## src/rtl/avg_pkg.sv

```systemverilog
// Shared definitions for the averaging divider: FSM states and default widths.
package avg_pkg;

  localparam int DW_DEF = 16;
  localparam int NW_DEF = 8;

  typedef enum logic [1:0] {
    IDLE = 2'd0,
    CALC = 2'd1,
    DONE = 2'd2
  } state_t;

endpackage

```

## src/rtl/div_step.sv

```systemverilog
// One restoring-division iteration; purely combinational.
module div_step #(
  parameter int DW = 16,
  parameter int NW = 8
) (
  input  logic [NW-1:0] rem_i,
  input  logic [DW-1:0] dvd_i,
  input  logic [NW-1:0] dvs_i,
  output logic [NW-1:0] rem_o,
  output logic [DW-2:0] dvd_o,
  output logic          qbit_o
);

  logic [NW:0] trial;
  logic [NW:0] dvs_ext;

  assign trial   = {rem_i, dvd_i[DW-1]};
  assign dvs_ext = {1'b0, dvs_i};
  assign qbit_o  = (trial >= dvs_ext);
  // A remainder that fails the compare is already below the divisor, so it fits in NW bits.
  assign rem_o   = qbit_o ? NW'(trial - dvs_ext) : trial[NW-1:0];
  assign dvd_o   = dvd_i[DW-2:0];

endmodule

```

## src/rtl/avg_div.sv

```systemverilog
// Sequential unsigned sum/count divider, DW cycles per result (1 cycle for n == 0);
// start_i is ignored while busy_o is high, results hold in DONE until the next accepted start.
module avg_div
  import avg_pkg::*;
#(
  parameter int DW = DW_DEF,
  parameter int NW = NW_DEF
) (
  input  logic          clk_i,
  input  logic          rst_i,
  input  logic          start_i,
  input  logic [DW-1:0] sum_i,
  input  logic [NW-1:0] n_i,
  output logic          busy_o,
  output logic          done_o,
  output logic [DW-1:0] quot_o,
  output logic [NW-1:0] rem_o,
  output logic          div_zero_o
);

  localparam int CW = (DW > 1) ? $clog2(DW) : 1;
  localparam logic [CW-1:0] LAST = CW'(DW - 1);

  state_t        state_q;
  logic [DW-1:0] dvd_q;
  logic [NW-1:0] dvs_q;
  logic [NW-1:0] rem_q;
  logic [CW-1:0] cnt_q;
  logic [DW-1:0] quot_q;
  logic [NW-1:0] remo_q;
  logic          done_q;
  logic          zero_q;

  logic [NW-1:0] rem_d;
  logic [DW-2:0] dvd_sh;
  logic          qbit;
  logic [DW-1:0] dvd_d;

  div_step #(
    .DW(DW),
    .NW(NW)
  ) u_step (
    .rem_i (rem_q),
    .dvd_i (dvd_q),
    .dvs_i (dvs_q),
    .rem_o (rem_d),
    .dvd_o (dvd_sh),
    .qbit_o(qbit)
  );

  // Quotient bits fill the dividend register from the bottom as its bits are consumed.
  assign dvd_d = {dvd_sh, qbit};

  always_ff @(posedge clk_i) begin
    if (rst_i) begin
      state_q <= IDLE;
      dvd_q   <= '0;
      dvs_q   <= '0;
      rem_q   <= '0;
      cnt_q   <= '0;
      quot_q  <= '0;
      remo_q  <= '0;
      done_q  <= 1'b0;
      zero_q  <= 1'b0;
    end else begin
      case (state_q)
        IDLE, DONE: begin
          if (start_i) begin
            if (n_i == '0) begin
              state_q <= DONE;
              quot_q  <= '1;
              remo_q  <= '0;
              done_q  <= 1'b1;
              zero_q  <= 1'b1;
            end else begin
              state_q <= CALC;
              dvd_q   <= sum_i;
              dvs_q   <= n_i;
              rem_q   <= '0;
              cnt_q   <= '0;
              done_q  <= 1'b0;
              zero_q  <= 1'b0;
            end
          end
        end
        CALC: begin
          dvd_q <= dvd_d;
          rem_q <= rem_d;
          cnt_q <= cnt_q + 1'b1;
          if (cnt_q == LAST) begin
            state_q <= DONE;
            quot_q  <= dvd_d;
            remo_q  <= rem_d;
            done_q  <= 1'b1;
          end
        end
        default: state_q <= IDLE;
      endcase
    end
  end

  assign busy_o     = (state_q == CALC);
  assign done_o     = done_q;
  assign quot_o     = quot_q;
  assign rem_o      = remo_q;
  assign div_zero_o = zero_q;

endmodule

```

## config.mk

```make
export PLATFORM = ihp-sg13g2
export DESIGN_NAME = avg_div
export DESIGN_NICKNAME = d
export VERILOG_FILES = /design/src/rtl/avg_pkg.sv /design/src/rtl/div_step.sv /design/src/rtl/avg_div.sv
export SDC_FILE = /design/constraint.sdc
export NUM_CORES = 1
export LEC_CHECK = 0
export BUFFER_PORTS_ARGS = -buffer_cell sg13g2_buf_4
export CORE_ASPECT_RATIO = 2
export CORE_MARGIN = 20
export CORE_UTILIZATION = 30
export CTS_BUF_LIST = sg13g2_buf_8
export DETAILED_ROUTE_END_ITERATION = 12
export SLEW_MARGIN = 0
export SYNTH_ARGS = -nofsm -noshare
export SYNTH_HDL_FRONTEND = slang
export SYNTH_SLANG_ARGS = --single-unit
```

## constraint.sdc

```tcl
create_clock -name clk_i -period 3.2 [get_ports clk_i]
set_input_delay 0 -clock clk_i [delete_from_list [all_inputs] [get_ports clk_i]]
set_output_delay 0 -clock clk_i [all_outputs]
set_load 0.01 [all_outputs]
```

---- Yosys cells after proc, flatten, opt, wreduce, memory -nomap -nowiden ----
Cells that the tools add are included.
word-level totals
  logic and storage cells ................. 56
  output and inout port bits .............. 27
  bits in registers ....................... 64
  input port bits ......................... 27
cells by class
  $lt $le $gt $ge ......................... 1
  reduce and logical (&&, ||, !) cells .... 10
  bitwise operators ....................... 1
  add/sub/neg operators ................... 2
  equal/unequal tests ..................... 7
  mux-type cells .......................... 26
operators with widths
  operator                                                               number
  16-bit two-way mux                                                     5
  16-bit case mux with 2 select lines                                    2
  8-bit two-way mux                                                      6
  8-bit case mux with 2 select lines                                     2
  9-bit by 8-bit greater-or-equal comparator with 1-bit output           1
  3-bit AND reduction                                                    3
  8-bit logical NOT                                                      1
  4-bit two-way mux                                                      2
  4-bit case mux with 2 select lines                                     1
  8-bit subtractor                                                       1
  2-bit two-way mux                                                      3
  2-bit != test, second input constant                                   3
  4-bit by 1-bit adder with 4-bit output, second input constant          1
  4-bit equality test, second input constant                             1
  2-bit case mux with 2 select lines                                     1
  2-bit AND reduction                                                    2
  4-bit AND reduction                                                    1
  1-bit two-way mux                                                      3
  2-bit by 1-bit equality test with 1-bit output, second input constant  1
  2-bit equality test, second input constant                             1
  2-bit logical NOT                                                      1
  2-bit by 1-bit != test with 1-bit output, second input constant        1
  1-bit case mux with 2 select lines                                     1
  2-bit nonzero test                                                     1
  other kinds (2)                                                        2

---- Depth between registers and ports, before layout ----
Gate-level depths: netlist (run 1).
  depth after elaboration ................. 4
  mapped depth ............................ 9
  gate-level depth less buffers ........... 8

---- Cells and area by module ----
A second synthesis (run 1) with hierarchy kept.
second synthesis, totals
  cell total of the unflattened synthesis .. 382
  area total of the unflattened synthesis .. 6,150.7 µm²
modules (own cells, without submodules)
  module    area each (µm²)  cells an instance  sequential area each (µm²)  times used
  avg_div   5,252.7          290                3,135.3                     1
  div_step  898.1            92                 0.0                         1

---- Worst setup path before layout (run 1) ----
OpenSTA, ideal clock, no wires.
  kind .................................... register to register
  from .................................... register dvs_q[1]
  to ...................................... register remo_q[3], in the netlist rem_o[3]
  data arrival time ....................... 1.299 ns
  data required time ...................... 3.071 ns
  period minus slack after synthesis ...... 1.427 ns
  setup time .............................. 0.129 ns
  path buffers ............................ 0
  setup slack ............................. 1.773 ns
  stages on the path, launching flop included .. 9
  path through ............................ dfrbpq_1 -> nand2b_1 -> a221oi_1 -> a21o_2 -> nand3b_1 -> and3_2 -> or4_1 -> xnor2_1 -> o21ai_1
between the ends
  cells in the longest elaborated chain, start to end .. 4
  elaborated cells between the ends (all ways) .. 5
  those cells by class .................... add/sub: 1; order compare: 1; mux: 3
ends and longest elaborated chain
  item                                                                                              RTL line                        text
  start: declaration                                                                                avg_div.sv:26                   logic [NW-1:0] dvs_q;
  start signal: assignment                                                                          avg_div.sv:78                   dvs_q <= n_i;
  8-bit subtractor or 9-bit by 8-bit greater-or-equal comparator with 1-bit output (tied branches)  div_step.sv:21, div_step.sv:19
  8-bit two-way mux *                                                                               div_step.sv:21                  assign rem_o = qbit_o ? NW'(trial - dvs_ext) : trial[NW-1:0];
  8-bit two-way mux *                                                                               avg_div.sv:90                   if (cnt_q == LAST) begin
  8-bit case mux with 2 select lines *                                                              avg_div.sv:66                   case (state_q)
  end signal: assignment                                                                            avg_div.sv:93                   remo_q <= rem_d;
  end: declaration                                                                                  avg_div.sv:30                   logic [NW-1:0] remo_q;
Every way passes the cells marked *; elsewhere a longest branch is shown, timed or not. The select of a mux whose other input is x is not followed.
A chain may end at the register's enable or synchronous reset.

---- Worst setup path in the final report (run 1) ----
  from .................................... register state_q[0]
  to ...................................... register quot_q[11], in the netlist quot_o[11]
between the ends
  cells in the longest elaborated chain, start to end .. 4
  elaborated cells between the ends (all ways) .. 10
  those cells by class .................... eq/ne: 5; mux: 1; reduce/logical: 4
ends and longest elaborated chain
  item                                                           RTL line       text
  start: declaration                                             avg_div.sv:24  state_t state_q;
  start signal: assignment                                       avg_div.sv:56  state_q <= IDLE;
  start signal: assignment                                       avg_div.sv:70  state_q <= DONE;
  start signal: assignment                                       avg_div.sv:76  state_q <= CALC;
  2-bit equality test or 2-bit logical NOT (tied branches)       avg_div.sv:66
  2-bit OR reduction                                             avg_div.sv:66
  2-bit != test (no line) or 2-bit nonzero test (tied branches)  -
  4-bit AND reduction (no line)                                  -
  end signal: assignment                                         avg_div.sv:92  quot_q <= dvd_d;
  end: declaration                                               avg_div.sv:29  logic [DW-1:0] quot_q;
Parallel ways exist; a longest one is shown, timed or not.

==> impl_metrics.yaml, run 1 <==
outcome:
  status: "complete, but fails checks"
  violations: "fanout limit"
clock_tree:
  clock_tree.root_cell: "buf_8"
  clock_latency_ns: 0.22
  postCtsSetupBuffers: 0
  cts_tree: "done"
  cts-htree-levels: 4
  ctsResizeCount: 0
  numCtsBuffers: 17
  clockBufferDepth: 2
  cts_num_sinks: 64
  clk_pin_slew_ns: 0.03
sta:
  finClkSkew_ns: 0.00377
  grt_setup_unrepaired: "no"
  fin_crit_sh_pct: 55.6
  drv_fanout: 1
  fmax_mhz: 562
  slew_headroom_pct: 81.5
  maxSlewViolCount: 0
  period_needed_ns: 1.78
  whs_ns: 0.0640
  hold_viol_final: 0
  final-setup-viol-count: 0
  finalSetupTns_ns: 0
  max_slew.worst_pin.slew_ns: 0.465
floorplan:
  ios: 54
  die_h_um: 241
  dieArea_mm2: 0.0339
  chipWidth_um: 141
  rows: 52
  core_area_mm2: 0.0197
  taps: 0
  start_util_pct: 30.7
power_and_ir_drop:
  power.internal_w: 0.00160
  p_seq_share_pct: 58.7
  clockPowerShare_pct: 31.0
  sw_frac_of_total_pct: 17.5
  p_comb_share_pct: 10.3
  worst_ir_drop_vdd_uv: 1810
  p_leak_nw: 777
  cellPowerDensity_mw_per_mm2: 247
  p_sw_w: 0.000341
global_routing:
  antenna_found_initial: 0
  grt_max_degree: 17
  grt.overflow.total: 0
  grt_usage_pct: 5.47
  grt_pass1_wl_um: 20100
  grt_pass1_vias: 3056
finish:
  multi_input_area_mm2: 0.00272
  final_nets: 559
  seqCellArea_mm2: 0.00314
  layout-drive-gt1-share_pct: 14.0
  antenna_cells: 0
  final_core_util_pct: 40.0
  nFillCells: 1260
  area_growth_pct: 30.1
  layoutNonFillerInstCount: 530
synth:
  yosys_warnings: 1
  synth_top_area_share_pct: 51.7
  synth_area_mm2: 0.00606
  post-synth-top-area-cell: "dfrbpq_1"
  ys_types: 29
  synth-seq-cells: 64
  synthTopCellsByCount: "dfrbpq_1, nor2_1, nand2_1, nor3_1"
  ys_top_cells_by_area: "dfrbpq_1, nor2_1, nor3_1, mux2_1, nand2_1"
  syn_area_per_cell_um2: 15.9
  synth_top_flop_cell: "dfrbpq_1"
  postSynthCellCount: 382
  seq_area_frac_synth_pct: 51.7
  synth.most_common_cell: "dfrbpq_1"
setup_path:
  max_stage_delay_ns: 0.23
  required_ns: 3.29
  cp-start-kind: "register"
  crit_arrival_ns: 1.87
  crit_chain: "nand2b_1, inv_1, nand3_1, nand2_1, buf_1, buf_1, buf_1, nor2_1, nor3_1"
  end_kind: "register"
  cp_max_fo: 8
  crit_type: "reg2reg"
  crit_top_cell: "buf_1"
  worst_path_max_delay_cell: "nand3_1"
drt:
  detail_route.wl_per_cell_um: 23.6
  vias_per_cell: 5.51
  wl_um: 12500
  drc: 0
  ant_nets: 0
  first_pass_iters: 4
  vias: 2922
  drt_iter0_markers: 192
min_path:
  hold_class: "in2reg"
place:
  place_congestion: 0.507
  hpwl_um: 10300
  dp_cells: 503
  port_buffers: 53
flow_run:
  drv_cap: 0
-- cells by family (layout without fill, tap and decap cells) --
family	count (synthesis)	in the layout	share of synthesized area (%)
AO/OA/AOI/OAI	54	54	8.68
multiplexers	18	18	5.39
other	1	64	0.120
XOR/XNOR	11	11	2.63
flip-flops	64	64	51.7
AND/OR/NAND/NOR	203	203	28.1
buffers and inverters	31	116	3.35
-- cells in the final DEF (no fill, tap or decap), types with 2 or more instances in the layout --
cell           synthesis  final
a21o_1                 4      4
a21oi_1               23     23
a221oi_1               3      3
and2_1                19     19
buf_1                 17     23
buf_4                  0     53
buf_8                  0     17
dfrbpq_1              64     64
dlygate4sd3_1          0     10
inv_1                 13     13
mux2_1                18     18
nand2_1               42     42
nand2b_1              11     11
nand3_1                7      7
nand3b_1               5      5
nor2_1                60     60
nor2b_1                6      6
nor3_1                42     42
nor4_1                 3      3
o21ai_1               23     23
or2_1                  2      2
tiehi                  1     64
xnor2_1               10     10
-- worst max-delay path: cells and delay by family (launching register included) --
kind	cells	cell delay (ns)
flops	1	0.19
buf+inv	4	0.66
simple gates	5	0.80
-- final cells by class --
type | count | area share (%)
Multi-Input combinational cell | 286 | 34.4
Timing Repair Buffer | 86 | 13.9
Inverter | 13 | 0.897
Tie cell | 64 | 5.89
Clock buffer | 17 | 5.08
Sequential cell | 64 | 39.8
-- routing by layer --
metal | track usage (%) | up-vias | wire length [um]
Metal1 | - | 1564 | -
Metal2 | 15.8 | 1271 | 7400
Metal3 | 6.79 | 87 | 4440
Metal4 | 0.440 | 0 | 656
Metal5 | 0 | - | 0
-- worst paths after layout --
check / from / cells after the start / slack [ns] / end
setup / recovery: state_q[0] / 9 / 1.42 / quot_o[11]
hold reg to reg: rem_o[3] / 2 / 0.29 / rem_o[3]
hold / removal: sum_i[5] / 4 / 0.06 / dvd_q[5]
setup reg to reg: state_q[0] / 9 / 1.42 / quot_o[11]
-- repair_timing --
| action | CTS | global route |
|---|---|---|
| setup endpoints to repair | 0 | 0 |
| hold buffers | 10 | 0 |
| endpoints found under the hold margin | 11 | 0 |
-- registers in the layout, indices dropped and copies added, names as in the netlist --
name        flops
rem_o           8
quot_o         16
cnt_q           4
rem_q           8
dvs_q           8
state_q         2
done_o          1
div_zero_o      1
dvd_q          16
-- through the flow --
stage / setup WS [ns] / area [um^2] / power (W)
after floorplan: 1.77 / 6520 / 0.00128
after global placement: 1.48 / 7320 / 0.00134
after detailed placement: 1.40 / 7320 / 0.00134
after CTS: 1.39 / 7890 / 0.00196
after global routing: 1.16 / 7890 / 0.00201
final: 1.42 / 7890 / 0.00195
-- power groups by stage --
| stage | combinational, W | clock, W | sequential [W] |
|---|---|---|---|
| 5_1_grt | 0.000225 | 0.000644 | 0.00115 |
| 4_1_cts | 0.000201 | 0.000616 | 0.00114 |
| 2_1_floorplan | 0.000135 | 0 | 0.00115 |
| 3_5_place_dp | 0.000192 | 0 | 0.00115 |
| 6_report | 0.000201 | 0.000603 | 0.00114 |
| 3_3_place_gp | 0.000188 | 0 | 0.00115 |
No activity file was read; power rests on OpenSTA's default activity.
==> inputs of run 2 (changes only) <==
- clock period: 3.2 -> 1.6 ns (I/O delays scaled with it)
==> run 2 against run 1 <==
  * The run still ends with fanout limit unresolved
  * Utilization is 0.60 points higher
  * Total power is 100% higher
  * Maximum frequency is 19% higher
  * Die area stayed put
  * Critical path type unchanged
  * Critical endpoint is now rem_o[3]
==> impl_metrics.yaml, run 2 (synthesis results as in run 1) <==
outcome:
  status: "complete, but fails checks"
  violations: "fanout limit"
sta:
  drv_fanout: 1
  fin_crit_sh_pct: 93.3
  grt_setup_unrepaired: "yes"
  maxSlewViolCount: 0
  fmax_mhz: 670
  period_needed_ns: 1.49
  max_slew.worst_pin.slew_ns: 0.216
  final-setup-viol-count: 0
  whs_ns: 0.0630
  setup_slack_ns: 0.108
  finalSetupTns_ns: 0
  finClkSkew_ns: 0.00598
  hold_viol_final: 0
  slew_headroom_pct: 91.4
power_and_ir_drop:
  cellPowerDensity_mw_per_mm2: 492
  p_leak_nw: 769
  worst_ir_drop_vdd_uv: 3150
  power_w: 0.00394
global_routing:
  grt.overflow.total: 0
  grt_max_degree: 17
  antenna_found_initial: 0
  grt_pass1_vias: 3033
  grt_pass1_wl_um: 20500
  grt_usage_pct: 5.67
clock_tree:
  clk_pin_slew_ns: 0.03
  clock_latency_ns: 0.23
  clock_tree.root_cell: "buf_8"
  cts-htree-levels: 4
  clockBufferDepth: 2
  numCtsBuffers: 17
  cts_tree: "done"
  cts_num_sinks: 64
setup_path:
  max_stage_delay_ns: 0.21
  cp_max_fo: 5
  crit_family: "simple AND/OR/NAND/NOR gates"
  end_kind: "register"
  r2r_slack_ns: 0.11
  cp-start-kind: "register"
  required_ns: 1.69
  critPathBufInv: 1
  crit_chain: "nand2b_1, a221oi_1, buf_2, a21o_2, nand3b_1, and3_2, or4_1, xnor2_1, o21ai_1"
  worst_path_max_delay_cell: "dfrbpq_1"
  crit_arrival_ns: 1.59
  crit_type: "reg2reg"
finish:
  final_cell_mix: "dfrbpq_1, tiehi, nor2_1"
  antenna_cells: 0
  layout-drive-gt1-share_pct: 14.9
  fin_area_mm2: 0.00801
  final_nets: 572
  area_growth_pct: 32.1
min_path:
  hold_class: "in2reg"
place:
  hpwl_um: 10500
  port_buffers: 53
  place_congestion: 0.499
  placed_area_mm2: 0.00742
  preCtsSetupSlack_ns: 0.0667
floorplan:
  dieArea_mm2: 0.0339
  die_h_um: 241
  core_area_mm2: 0.0197
  rows: 52
  taps: 0
  ios: 54
  start_util_pct: 30.7
  chipWidth_um: 141
drt:
  vias: 2965
  detail_route.wl_per_cell_um: 23.8
  wl_metal2_um: 7960
  vias_per_cell: 5.46
  routed-wl-metal4_um: 417
  ant_nets: 0
  drc: 0
  wl_um: 12900
  first_pass_iters: 4
  drt_iter0_markers: 176
  wl_metal3_um: 4550
flow_run:
  drv_cap: 0
[run 2: cell types whose count changed in the layout (fill, tap and decap cells not counted)]
cell	change
nor3_1	-1
buf_2	+4
buf_4	+1
buf_1	+8
and2_2	+1
and2_1	-1
nor3_2	+1
[run 2: routing by layer]
metal / GRT usage (%) / part of all wire [%] / up-vias
Metal5: 0 / 0.031 / -
Metal4: 0.151 / 3.2 / 2
Metal3: 7.09 / 35 / 74
Metal2: 16.7 / 62 / 1293
Metal1: - / - / 1596
[run 2: repair_timing]
item | in CTS | in global routing
setup buffers | 0 | 2
endpoints found under the setup margin | 0 | 13
hold buffers | 10 | 0
endpoints found under the hold margin | 10 | 0
gates resized for setup | 0 | 3
[run 2: power breakdown]
part | switching (W) | internal [W] | total [W]
clock network | 0.000456 | 0.000771 | 0.00123
logic | 0.000224 | 0.000201 | 0.000425
registers | 0.0000315 | 0.00225 | 0.00228
total | 0.000711 | 0.00322 | 0.00394
[run 2: final cells by class]
class / instances / area (um^2)
clock buffer: 17 / 401
tie: 64 / 464
fill: 1274 / 11700
multi-input combinational: 286 / 2730
inverter: 13 / 70.8
sequential: 64 / 3140
timing repair buffer: 99 / 1210
[run 2: final timing paths]
check,start,to,cells past startpoint
worst min register to register,rem_o[5],rem_o[5],2
worst max register to register,rem_q[0],rem_o[3],9
worst max-delay path,rem_q[0],rem_o[3],9
worst min-delay path,sum_i[2],dvd_q[2],4
[run 2: stage by stage]
| stage | cells | utilization [%] |
|---|---|---|
| global route | 543 | 40.6 |
| finish | 543 | 40.6 |
| detailed placement | 514 | 37.6 |
| global placement | 514 | 37.6 |
| floorplan | 445 | - |
| CTS | 541 | 40.5 |
[run 2: tightest hold or removal path: cells and delay by family]
family	cells	cell delay [ns]
buffers and inverters	1	0.06
muxes	1	0.10
and+or+nand+nor	2	0.09
